File: src/rtl/frame_sync.sv
// frame_sync: serial frame marker hunt/verify/lock with flywheel, byte deframing into a 4-deep FWFT FIFO.
// Define FSYNC_SOFT_EN to flag bytes with two or more weak soft-decision bits via m_erase.
module frame_sync #(
  parameter logic [15:0] SYNC_WORD = 16'hA5C3,
  parameter int FRAME_BYTES = 8,
  parameter int LOCK_CNT = 2,
  parameter int LOSS_CNT = 3
) (
  input  logic       clk,
  input  logic       rst,
  input  logic       sample_en,
  input  logic       d_bb,
  input  logic [1:0] d_q2,
  output logic       m_valid,
  input  logic       m_ready,
  output logic [7:0] m_data,
  output logic       m_sof,
  output logic       m_erase,
  output logic       locked,
  output logic [1:0] state,
  output logic       overflow
);
  typedef enum logic [1:0] {HUNT = 2'b00, VERIFY = 2'b01, LOCKED = 2'b10} st_t;
  localparam logic [9:0] F = 10'(16 + 8 * FRAME_BYTES);
  localparam logic [9:0] PL = 10'(8 * FRAME_BYTES);
`ifdef FSYNC_SOFT_EN
  localparam int W = 10;
`else
  localparam int W = 9;
`endif
  st_t st;
  logic [15:0] sreg, sreg_n;
  logic [9:0] bitcnt, bc_n;
  logic [3:0] good_cnt, miss_cnt;
  logic mark, match, push, pop, full, wr;
  logic [W-1:0] din;
  logic [W-1:0] mem [4];
  logic [1:0] wp, rp;
  logic [2:0] cnt;
  assign sreg_n = {sreg[14:0], d_bb};
  assign bc_n = bitcnt + 10'd1;
  assign match = sreg_n == SYNC_WORD;
  assign mark = sample_en && st != HUNT && bc_n == F;
  assign push = sample_en && st == LOCKED && bc_n[2:0] == 3'd0 && bc_n <= PL;
  assign full = cnt == 3'd4;
  assign pop = m_valid && m_ready;
  assign wr = push && (!full || pop);
  assign m_valid = cnt != 3'd0;
  assign m_data = mem[rp][7:0];
  assign m_sof = m_valid && mem[rp][8];
  assign locked = st == LOCKED;
  assign state = st;
`ifdef FSYNC_SOFT_EN
  logic [3:0] wk, wk_n;
  assign wk_n = wk + {3'd0, d_q2 == 2'b01 || d_q2 == 2'b10};
  assign din = {wk_n >= 4'd2, bc_n == 10'd8, sreg_n[7:0]};
  assign m_erase = m_valid && mem[rp][9];
  // Weak count restarts on every byte boundary, including marker bytes.
  always_ff @(posedge clk)
    if (rst || st == HUNT) wk <= '0;
    else if (sample_en) wk <= bc_n[2:0] == 3'd0 ? 4'd0 : wk_n;
`else
  logic unused_q2;
  assign unused_q2 = ^d_q2;
  assign din = {bc_n == 10'd8, sreg_n[7:0]};
  assign m_erase = 1'b0;
`endif
  always_ff @(posedge clk)
    if (rst) begin
      st <= HUNT;
      sreg <= '0;
      bitcnt <= '0;
      good_cnt <= '0;
      miss_cnt <= '0;
    end else if (sample_en) begin
      sreg <= sreg_n;
      if (st == HUNT) begin
        if (match) begin
          st <= VERIFY;
          bitcnt <= '0;
          good_cnt <= 4'd1;
          miss_cnt <= '0;
        end
      end else if (!mark) bitcnt <= bc_n;
      else begin
        bitcnt <= '0;
        if (st == VERIFY) begin
          if (match) begin
            good_cnt <= good_cnt + 4'd1;
            if (good_cnt + 4'd1 == 4'(LOCK_CNT)) st <= LOCKED;
          end else st <= HUNT;
        end else if (match) miss_cnt <= '0;
        else begin
          miss_cnt <= miss_cnt + 4'd1;
          if (miss_cnt + 4'd1 == 4'(LOSS_CNT)) st <= HUNT;
        end
      end
    end
  always_ff @(posedge clk)
    if (wr) mem[wp] <= din;
  always_ff @(posedge clk)
    if (rst) begin
      wp <= '0;
      rp <= '0;
      cnt <= '0;
      overflow <= 1'b0;
    end else begin
      overflow <= push && full && !pop;
      if (wr) wp <= wp + 2'd1;
      if (pop) rp <= rp + 2'd1;
      cnt <= cnt + 3'(wr) - 3'(pop);
    end
endmodule

File: config.mk
export PLATFORM = ihp-sg13g2
export DESIGN_NAME = frame_sync
export DESIGN_NICKNAME = d
export VERILOG_FILES = /design/src/rtl/frame_sync.sv
export SDC_FILE = /design/constraint.sdc
export NUM_CORES = 1
export LEC_CHECK = 0
export BUFFER_PORTS_ARGS = -buffer_cell sg13g2_buf_2
export CORE_UTILIZATION = 60
export DETAILED_ROUTE_END_ITERATION = 8
export GPL_ROUTABILITY_DRIVEN = 0
export PLACE_DENSITY_LB_ADDON = 0.3
export SLEW_MARGIN = 20
export SYNTH_ARGS = -nofsm -noshare
export SYNTH_HDL_FRONTEND = slang
export SYNTH_SLANG_ARGS = --single-unit
File: constraint.sdc
create_clock -name clk -period 4.2 [get_ports clk]
set_input_delay 0.84 -clock clk [delete_from_list [all_inputs] [get_ports clk]]
set_output_delay 0.84 -clock clk [all_outputs]
set_load 0.01 [all_outputs]
==> results.cfg, run 1 <==
[outcome]
status = complete, but fails checks
violations = fanout limit

[routing]
wl_metal4_um = 313
metal2_length_um = 6220
final_antenna_net_count = 0
vias = 3039
detail_route.iter0.violations = 187
drc = 0
wirelength_um = 11110
wl_metal3_um = 4571
avgRoutedWirePerCell_um = 21.15
vias_per_cell = 5.789
drt-pass1-iter-count = 4

[synthesis]
netlist_area_um2 = 7579
yosys_register_bits = 81
yosysTopAreaCell = dfrbpq_1
yosysWarnings = 1
synth_top_area_share_pct = 52.36
syn_avg_cell_area_um2 = 18.44
synth_cells = 411
synth_cell_type_count = 32
ys_seq_area_share_pct = 52.36
synthTopCellsByArea = dfrbpq_1 52%, mux2_1 8.9%, nand2_1 4.7%, a21oi_1 4.5%, mux4_1 4.5%

[timing]
hold_violations = 0
fin_crit_ns = 2.162
fin_crit_sh_pct = 51.48
tightest_slew_ns = 0.3787
tns_ns = 0
worst_clock_skew_ns = 0.008854
rsz0062_at_grt = no
slew_headroom_pct = 84.90
drv_fanout = 1
drv_slew = 0
fmax_mhz = 462.5
finalSetupViolations = 0

[clock_tree]
clk_latency_ns = 0.34
postCtsHoldBufs = 0
cts_setup_buffers = 0
htreeDepth = 4
clockBufferDepth = 2
cts_resized = 0
cts_made_buffers = 17
clk_pin_slew_ns = 0.04
clock-sinks = 81
cts_root_buffer = buf_4
cts_tree = done

[grt]
grt_usage_pct = 7.313
grt_first_pass_wirelength_um = 18340
overflow = 0
grt_max_degree = 17
antenna_found_initial = 0
grt_pass1_vias = 3109

[setup_path]
r2r_cells = 6
r2r_end = mem[3][6]
cp-end-kind = primary output
criticalPathCategory = reg2out
reg2reg_from = bitcnt[1]
critPathArrivalTime_ns = 1.32
path_max_fanout = 7
cp-start-kind = flop
required_ns = 3.36
r2r_slack_ns = 2.22

[power]
p_int_mw = 1.345
power_switching_uw = 230.2
ir_worst_vdd_v = 0.002816
p_leak_nw = 272.3
seq_power_share_pct = 66.3
clkPwrFrac_pct = 32.2
power.density_nw_per_um2 = 183.9
power_frac_comb_pct = 1.5
swShare_pct = 14.61

[worst_hold_path]
hold_path_depth = 2
hp-start = mem[3][8]
hp-class = reg2reg
min_to = mem[3][8]

[cells_and_area]
final_core_util_pct = 69.88
fill_cells = 569
drive_gt1_share_pct = 7.048
num-nets-final = 519
area_growth_syn_to_layout_pct = 13.05
antenna_cells = 0

[place]
hpwl_um = 8205
io_buffer_count = 18

[floorplanning]
die_h_um = 147.4
core_area_um2 = 12260
n_tap_cell = 0
rows = 29
initial_core_util_pct = 61.82
fp.dieArea_um2 = 21720
ios = 22
fp.dieW_um = 147.4

[run]
drv_cap = 0
-- cells by family after synthesis --
group	count (synthesis)	synth area share, %
simple gates	158	18.24
flops	81	52.36
compound gates	72	8.999
mux	46	13.38
buf+inv	46	5.674
xor+xnor	6	1.149
other cells	2	0.1915
-- per-layer routing --
metal	share of wire [%]	global-route usage, %
Metal3	41	10.92
Metal5	0	0
Metal2	56	19.34
Metal4	2.8	0
-- how the worst max path moves through the flow --
stage / depth (start not counted) / slack [ns] / endpoint
after global routing: 3 / 1.94 / m_data[5]
after global placement: 8 / 1.98 / bitcnt[4]
after detailed placement: 8 / 1.99 / bitcnt[4]
final: 3 / 2.04 / m_data[5]
after CTS: 3 / 2.00 / m_data[6]
after floorplan: 8 / 2.26 / good_cnt[3]
-- state kept, by name, summed over array words and instances, names as in the netlist, 2 cells and up, named ones only --
register	flops
wp	2
sreg	15
state	2
mem	36
cnt	3
miss_cnt	4
bitcnt	10
rp	2
good_cnt	4
-- cells in the mapped netlist --
library cell,count
tielo,1
o21ai_1,24
nand3_1,11
or2_1,3
nor3_1,6
nand2b_1,9
nor2_1,31
xor2_1,3
a21oi_1,38
buf_8,3
buf_1,20
or4_1,4
and2_1,8
buf_2,7
nand4_1,12
inv_1,9
a21o_1,2
a21oi_2,2
dfrbpq_1,81
nor2b_1,9
and3_1,1
mux2_1,37
or3_1,2
nand2_1,49
and4_1,3
nor4_1,7
mux4_1,9
nand3b_1,3
tiehi,1
buf_4,7
xnor2_1,3
a22oi_1,6
-- critical path, cell delays in order (launching register included) --
cell and delay (ns):
dfrbpq_1 0.24, buf_1 0.33, mux4_1 0.32, buf_2 0.09
-- metrics by stage --
stage               std cells  total power [mW]  instance area (µm²)  hold slack, ns  setup slack [ns]
floorplan                 491             1.073                 8159          0.2622             2.259
global placement          493             1.078                 8094          0.2739             1.979
detailed placement        493             1.079                 8094          0.2833             1.991
CTS                       525             1.586                 8568          0.2932             2.002
global route              525             1.625                 8568          0.3120             1.937
finish                    525             1.576                 8568          0.2924             2.038
-- area by class of cell --
class                           count  area [µm²]  area share (%)
Sequential cell                    81        3968           46.32
Multi-Input combinational cell    282        3166           36.95
Tie cell                           82       595.1           6.946
Clock buffer                       17       391.9           4.574
Timing Repair Buffer               39       315.7           3.685
Clock inverter                     15       81.65          0.9530
Inverter                            9       48.99          0.5718
-- power groups by stage --
| stage | clock network, mW | logic (mW) | registers, mW |
|---|---|---|---|
| 2_1_floorplan | 0 | 0.0182 | 1.05 |
| 3_3_place_gp | 0 | 0.0223 | 1.06 |
| 3_5_place_dp | 0 | 0.0225 | 1.06 |
| 4_1_cts | 0.519 | 0.0226 | 1.04 |
| 5_1_grt | 0.553 | 0.0279 | 1.04 |
| 6_report | 0.507 | 0.0242 | 1.04 |
-- layout by cell type, fill, tap and decap left out --
cell type  instances
a21o_1             2
a21oi_1           38
a21oi_2            2
a22oi_1            6
and2_1             8
and3_1             1
and4_1             3
buf_1             21
buf_2             18
buf_4              1
buf_8             16
dfrbpq_1          81
inv_1             24
mux2_1            37
mux4_1             9
nand2_1           49
nand2b_1           9
nand3_1           11
nand3b_1           3
nand4_1           12
nor2_1            31
nor2b_1            9
nor3_1             6
nor4_1             7
o21ai_1           24
or2_1              3
or3_1              2
or4_1              4
tiehi             81
tielo              1
xnor2_1            3
xor2_1             3
(Power assumes the default switching activity.)
==> run 2: changes to the inputs <==
==> constraint.sdc (replaced) <==
create_clock -name clk -period 2.06 [get_ports clk]
set_input_delay 0.412 -clock clk [delete_from_list [all_inputs] [get_ports clk]]
set_output_delay 0.412 -clock clk [all_outputs]
set_load 0.01 [all_outputs]
==> results.cfg, run 2 (synthesized netlist as in run 1, its figures left out) <==
[setup_path]
r2r_cells = 6
crit_slowest_cell = o21ai_1
cp-start-kind = flop
path_max_fanout = 7
cpMostUsedCell = nand4_1
crit_chain = and3_1 > nand4_1 > o21ai_1 > nand4_1 > buf_1 > mux2_1
required_ns = 2.28
critPathArrivalTime_ns = 1.96
criticalPathCategory = reg2reg
max_stage_delay_ns = 0.28
cp-end-kind = flop

[cells_and_area]
largest_register_ffs = 36
drive_gt1_share_pct = 7.143
antenna_cells = 0
area_growth_syn_to_layout_pct = 13.74
top_regs = mem (36), sreg (15), bitcnt (10)
final_core_util_pct = 70.31
most-common-layout-cells = 81 x dfrbpq_1, 81 x tiehi, 49 x nand2_1
top_register = mem
fill_cells = 553
num-nets-final = 526

[timing]
worst_hold_slack_ns = 0.2527
slew_headroom_pct = 86.32
rsz0062_at_grt = no
fin_crit_sh_pct = 84.50
worst_clock_skew_ns = 0.004123
fin_crit_ns = 1.741
drv_fanout = 1
drv_slew = 0
fmax_mhz = 574.5
tns_ns = 0
tightest_slew_ns = 0.3429
hold_violations = 0
finalSetupViolations = 0

[grt]
grt_usage_pct = 7.798
gr-usage-metal2_pct = 21.81
grt_pass1_vias = 3148
antenna_found_initial = 0
grt-busiest-layer = Metal2
use_metal3_pct = 10.70
grt_util_metal4_pct = 0.06388
grt_first_pass_wirelength_um = 19450
grt_max_degree = 17
overflow = 0

[clock_tree]
clock-sinks = 81
htreeDepth = 4
cts_resized = 0
clk_latency_ns = 0.33
clockBufferDepth = 2
cts_made_buffers = 17
cts_root_buffer = buf_4
clk_pin_slew_ns = 0.04
cts_setup_buffers = 0
cts_tree = done
postCtsHoldBufs = 0

[routing]
wirelength_um = 11660
drt-pass1-iter-count = 5
vias_per_cell = 5.844
avgRoutedWirePerCell_um = 21.92
vias = 3109
final_antenna_net_count = 0
detail_route.iter0.violations = 153
drc = 0

[run]
drv_cap = 0

[floorplanning]
rows = 29
die_h_um = 147.4
initial_core_util_pct = 61.82
n_tap_cell = 0
core_area_um2 = 12260
ios = 22
fp.dieW_um = 147.4
fp.dieArea_um2 = 21720

[power]
power.density_nw_per_um2 = 373.8
p_leak_nw = 270.8
ir_worst_vdd_v = 0.008639

[outcome]
violations = fanout limit
status = complete, but fails checks

[worst_hold_path]
hold_path_depth = 2
hp-class = in2reg

[place]
io_buffer_count = 18
hpwl_um = 8621
-- run 2: changes by cell type in the layout (fill, tap and decap cells not counted), sizes merged --
cell,delta
buf,+7
-- run 2: final timing paths --
kind	startpoint	endpoint	slack (ns)
setup / recovery	bitcnt[1]	mem[1][5]	0.32
hold / removal	rst	good_cnt[2]	0.25
setup reg to reg	bitcnt[1]	mem[1][5]	0.32
hold reg to reg	mem[3][8]	mem[3][8]	0.29
-- run 2: routing by layer --
| metal | part of all wire [%] | wire [µm] | vias up |
|---|---|---|---|
| Metal1 | - | - | 1657 |
| Metal3 | 39 | 4564 | 70 |
| Metal4 | 3.3 | 384 | 0 |
| Metal5 | 0 | 0 | - |
| Metal2 | 58 | 6710 | 1382 |
-- run 2: cell type report --
class,count,area [µm²],share of cell area [%]
multi-input combinational,282,3166,36.73
sequential,81,3968,46.03
timing repair buffer,46,368.3,4.273
clock inverter,15,81.65,0.9472
tie,82,595.1,6.904
clock buffer,17,391.9,4.546
inverter,9,48.99,0.5683
-- run 2: power breakdown --
part | internal [mW] | switching, mW
Combinational | 0.00806 | 0.0412
Sequential | 2.13 | 0.00238
Clock | 0.607 | 0.436
Total | 2.74 | 0.480
-- run 2: stage by stage --
stage	cell area, µm²	total power [mW]	std cells	worst slack [ns]
2_1_floorplan	8159	2.188	491	0.5475
3_3_place_gp	8147	2.198	500	0.3983
3_5_place_dp	8147	2.199	500	0.3243
4_1_cts	8620	3.242	532	0.3208
5_1_grt	8620	3.323	532	0.1593
6_report	8620	3.223	532	0.3194
-- run 2: worst max-delay path: cells and delay by family, from the launching register on --
family	cells	cell delay [ns]
AO/OA/AOI/OAI	1	0.28
buffers and inverters	1	0.23
flip-flops	1	0.23
multiplexers	1	0.18
AND/OR/NAND/NOR	3	0.70
==> run 3: changes to the inputs <==
==> constraint.sdc (replaced) <==
create_clock -name clk -period 1.7 [get_ports clk]
set_input_delay 0.34 -clock clk [delete_from_list [all_inputs] [get_ports clk]]
set_output_delay 0.34 -clock clk [all_outputs]
set_load 0.01 [all_outputs]
==> results.cfg, run 3 (synthesized netlist as in run 1, its figures left out) <==
[cells_and_area]
fill_cells = 564
finalInstanceArea_um2 = 8680
seqCellArea_um2 = 3968
drive_gt1_share_pct = 7.449
top_register = mem
top_regs = mem (36), sreg (15), bitcnt (10)
multiInputGateArea_um2 = 3166
num-nets-final = 531
largest_register_ffs = 36
area_growth_syn_to_layout_pct = 14.53
antenna_cells = 0
most-common-layout-cells = 81 x dfrbpq_1, 81 x tiehi, 49 x nand2_1

[floorplanning]
die_h_um = 147.4
core_area_um2 = 12260
n_tap_cell = 0
ios = 22
fp.dieArea_um2 = 21720
initial_core_util_pct = 61.82
fp.dieW_um = 147.4
rows = 29

[grt]
antenna_found_initial = 0
grt_usage_pct = 7.808
grt_pass1_vias = 3209
grt_max_degree = 17
grt_first_pass_wirelength_um = 19500
overflow = 0

[clock_tree]
htreeDepth = 4
clockBufferDepth = 2
clk_pin_slew_ns = 0.04
cts_tree = done
cts_made_buffers = 17
cts_setup_buffers = 0
cts_root_buffer = buf_4
cts_resized = 0
clock-sinks = 81
clk_latency_ns = 0.34
postCtsHoldBufs = 0

[setup_path]
max_stage_delay_ns = 0.33
critPathTopFamily = simple AND/OR/NAND/NOR gates
reg2reg_from = bitcnt[5]
r2r_slack_ns = 0.13
crit_chain = and2_1 > nand4_1 > o21ai_1 > and4_1 > buf_8 > mux2_1
cp-end-kind = flop
crit_slowest_cell = and4_1
r2r_cells = 6
critPathArrivalTime_ns = 1.79
r2r_end = mem[2][3]
cp-start-kind = flop
path_buf_inv = 1
required_ns = 1.92
criticalPathCategory = reg2reg
path_max_fanout = 8

[timing]
worst_hold_slack_ns = 0.1975
drv_fanout = 1
fin_crit_sh_pct = 92.53
tightest_slew_ns = 0.2778
drv_slew = 0
finalSetupViolations = 0
hold_violations = 0
slew_headroom_pct = 88.92
worst_clock_skew_ns = 0.008887
fmax_mhz = 635.7
tns_ns = 0
rsz0062_at_grt = no
fin_crit_ns = 1.573

[routing]
detail_route.iter0.violations = 230
wirelength_um = 11530
final_antenna_net_count = 0
drt-pass1-iter-count = 4
vias_per_cell = 5.855
drc = 0
avgRoutedWirePerCell_um = 21.47
vias = 3144

[worst_hold_path]
hp-start = rst
hp-class = in2reg
hold_path_depth = 2
min_to = miss_cnt[0]

[place]
place_area_um2 = 8207
hpwl_um = 8654
io_buffer_count = 18

[power]
power.density_nw_per_um2 = 448.8
p_leak_nw = 267.5
ir_worst_vdd_v = 0.005658

[outcome]
violations = fanout limit
status = complete, but fails checks

[run]
drv_cap = 0
## run 3: cell types whose count changed in the layout (fill, tap and decap cells not counted)
cell	change
buf_1	+3
buf_8	+1
buf_4	+1
## run 3: metrics by stage
step | power [mW] | std cells | utilization (%) | worst slack [ns]
finish | 3.896 | 537 | 70.80 | 0.1270
floorplan | 2.651 | 491 | - | 0.2595
global route | 4.003 | 537 | 70.80 | 0.006479
detailed placement | 2.665 | 505 | 66.94 | 0.1098
CTS | 3.912 | 537 | 70.80 | 0.1211
global placement | 2.664 | 505 | 66.94 | 0.1674
## run 3: worst max path at each step
| stage | startpoint | end | slack [ns] | cells after the start |
|---|---|---|---|---|
| 6_report | bitcnt[5] | mem[2][3] | 0.13 | 6 |
| 5_1_grt | bitcnt[5] | mem[1][3] | 0.006 | 6 |
| 4_1_cts | bitcnt[5] | mem[2][5] | 0.12 | 6 |
| 3_5_place_dp | sample_en | good_cnt[3] | 0.11 | 9 |
| 3_3_place_gp | sample_en | good_cnt[3] | 0.17 | 9 |
| 2_1_floorplan | sample_en | good_cnt[3] | 0.26 | 8 |
## run 3: routing by layer
| metal | part of all wire, % | vias up | global-route usage, % | wire [µm] |
|---|---|---|---|---|
| Metal1 | - | 1664 | - | - |
| Metal2 | 57 | 1400 | 21.81 | 6532 |
| Metal3 | 40 | 80 | 10.78 | 4618 |
| Metal4 | 3.3 | 0 | 0 | 381 |
| Metal5 | 0 | - | 0 | 0 |
## run 3: layout make-up
cell class                      instances  share of cell area, %
Inverter                                9                 0.5644
Tie cell                               82                  6.856
Timing Repair Buffer                   51                  4.933
Clock buffer                           17                  4.515
Sequential cell                        81                  45.71
Clock inverter                         15                 0.9406
Multi-Input combinational cell        282                  36.48
## run 3: power by group
group | switching, mW | total [mW] | internal, mW
Clock | 0.519 | 1.26 | 0.736
Combinational | 0.0500 | 0.0598 | 0.00978
Sequential | 0.00269 | 2.58 | 2.58
## run 3: worst register-to-register path, stage by stage (launching register included)
cell	delay (ns)
dfrbpq_1	0.26
and2_1	0.14
nand4_1	0.16
o21ai_1	0.27
and4_1	0.33
buf_8	0.13
mux2_1	0.16
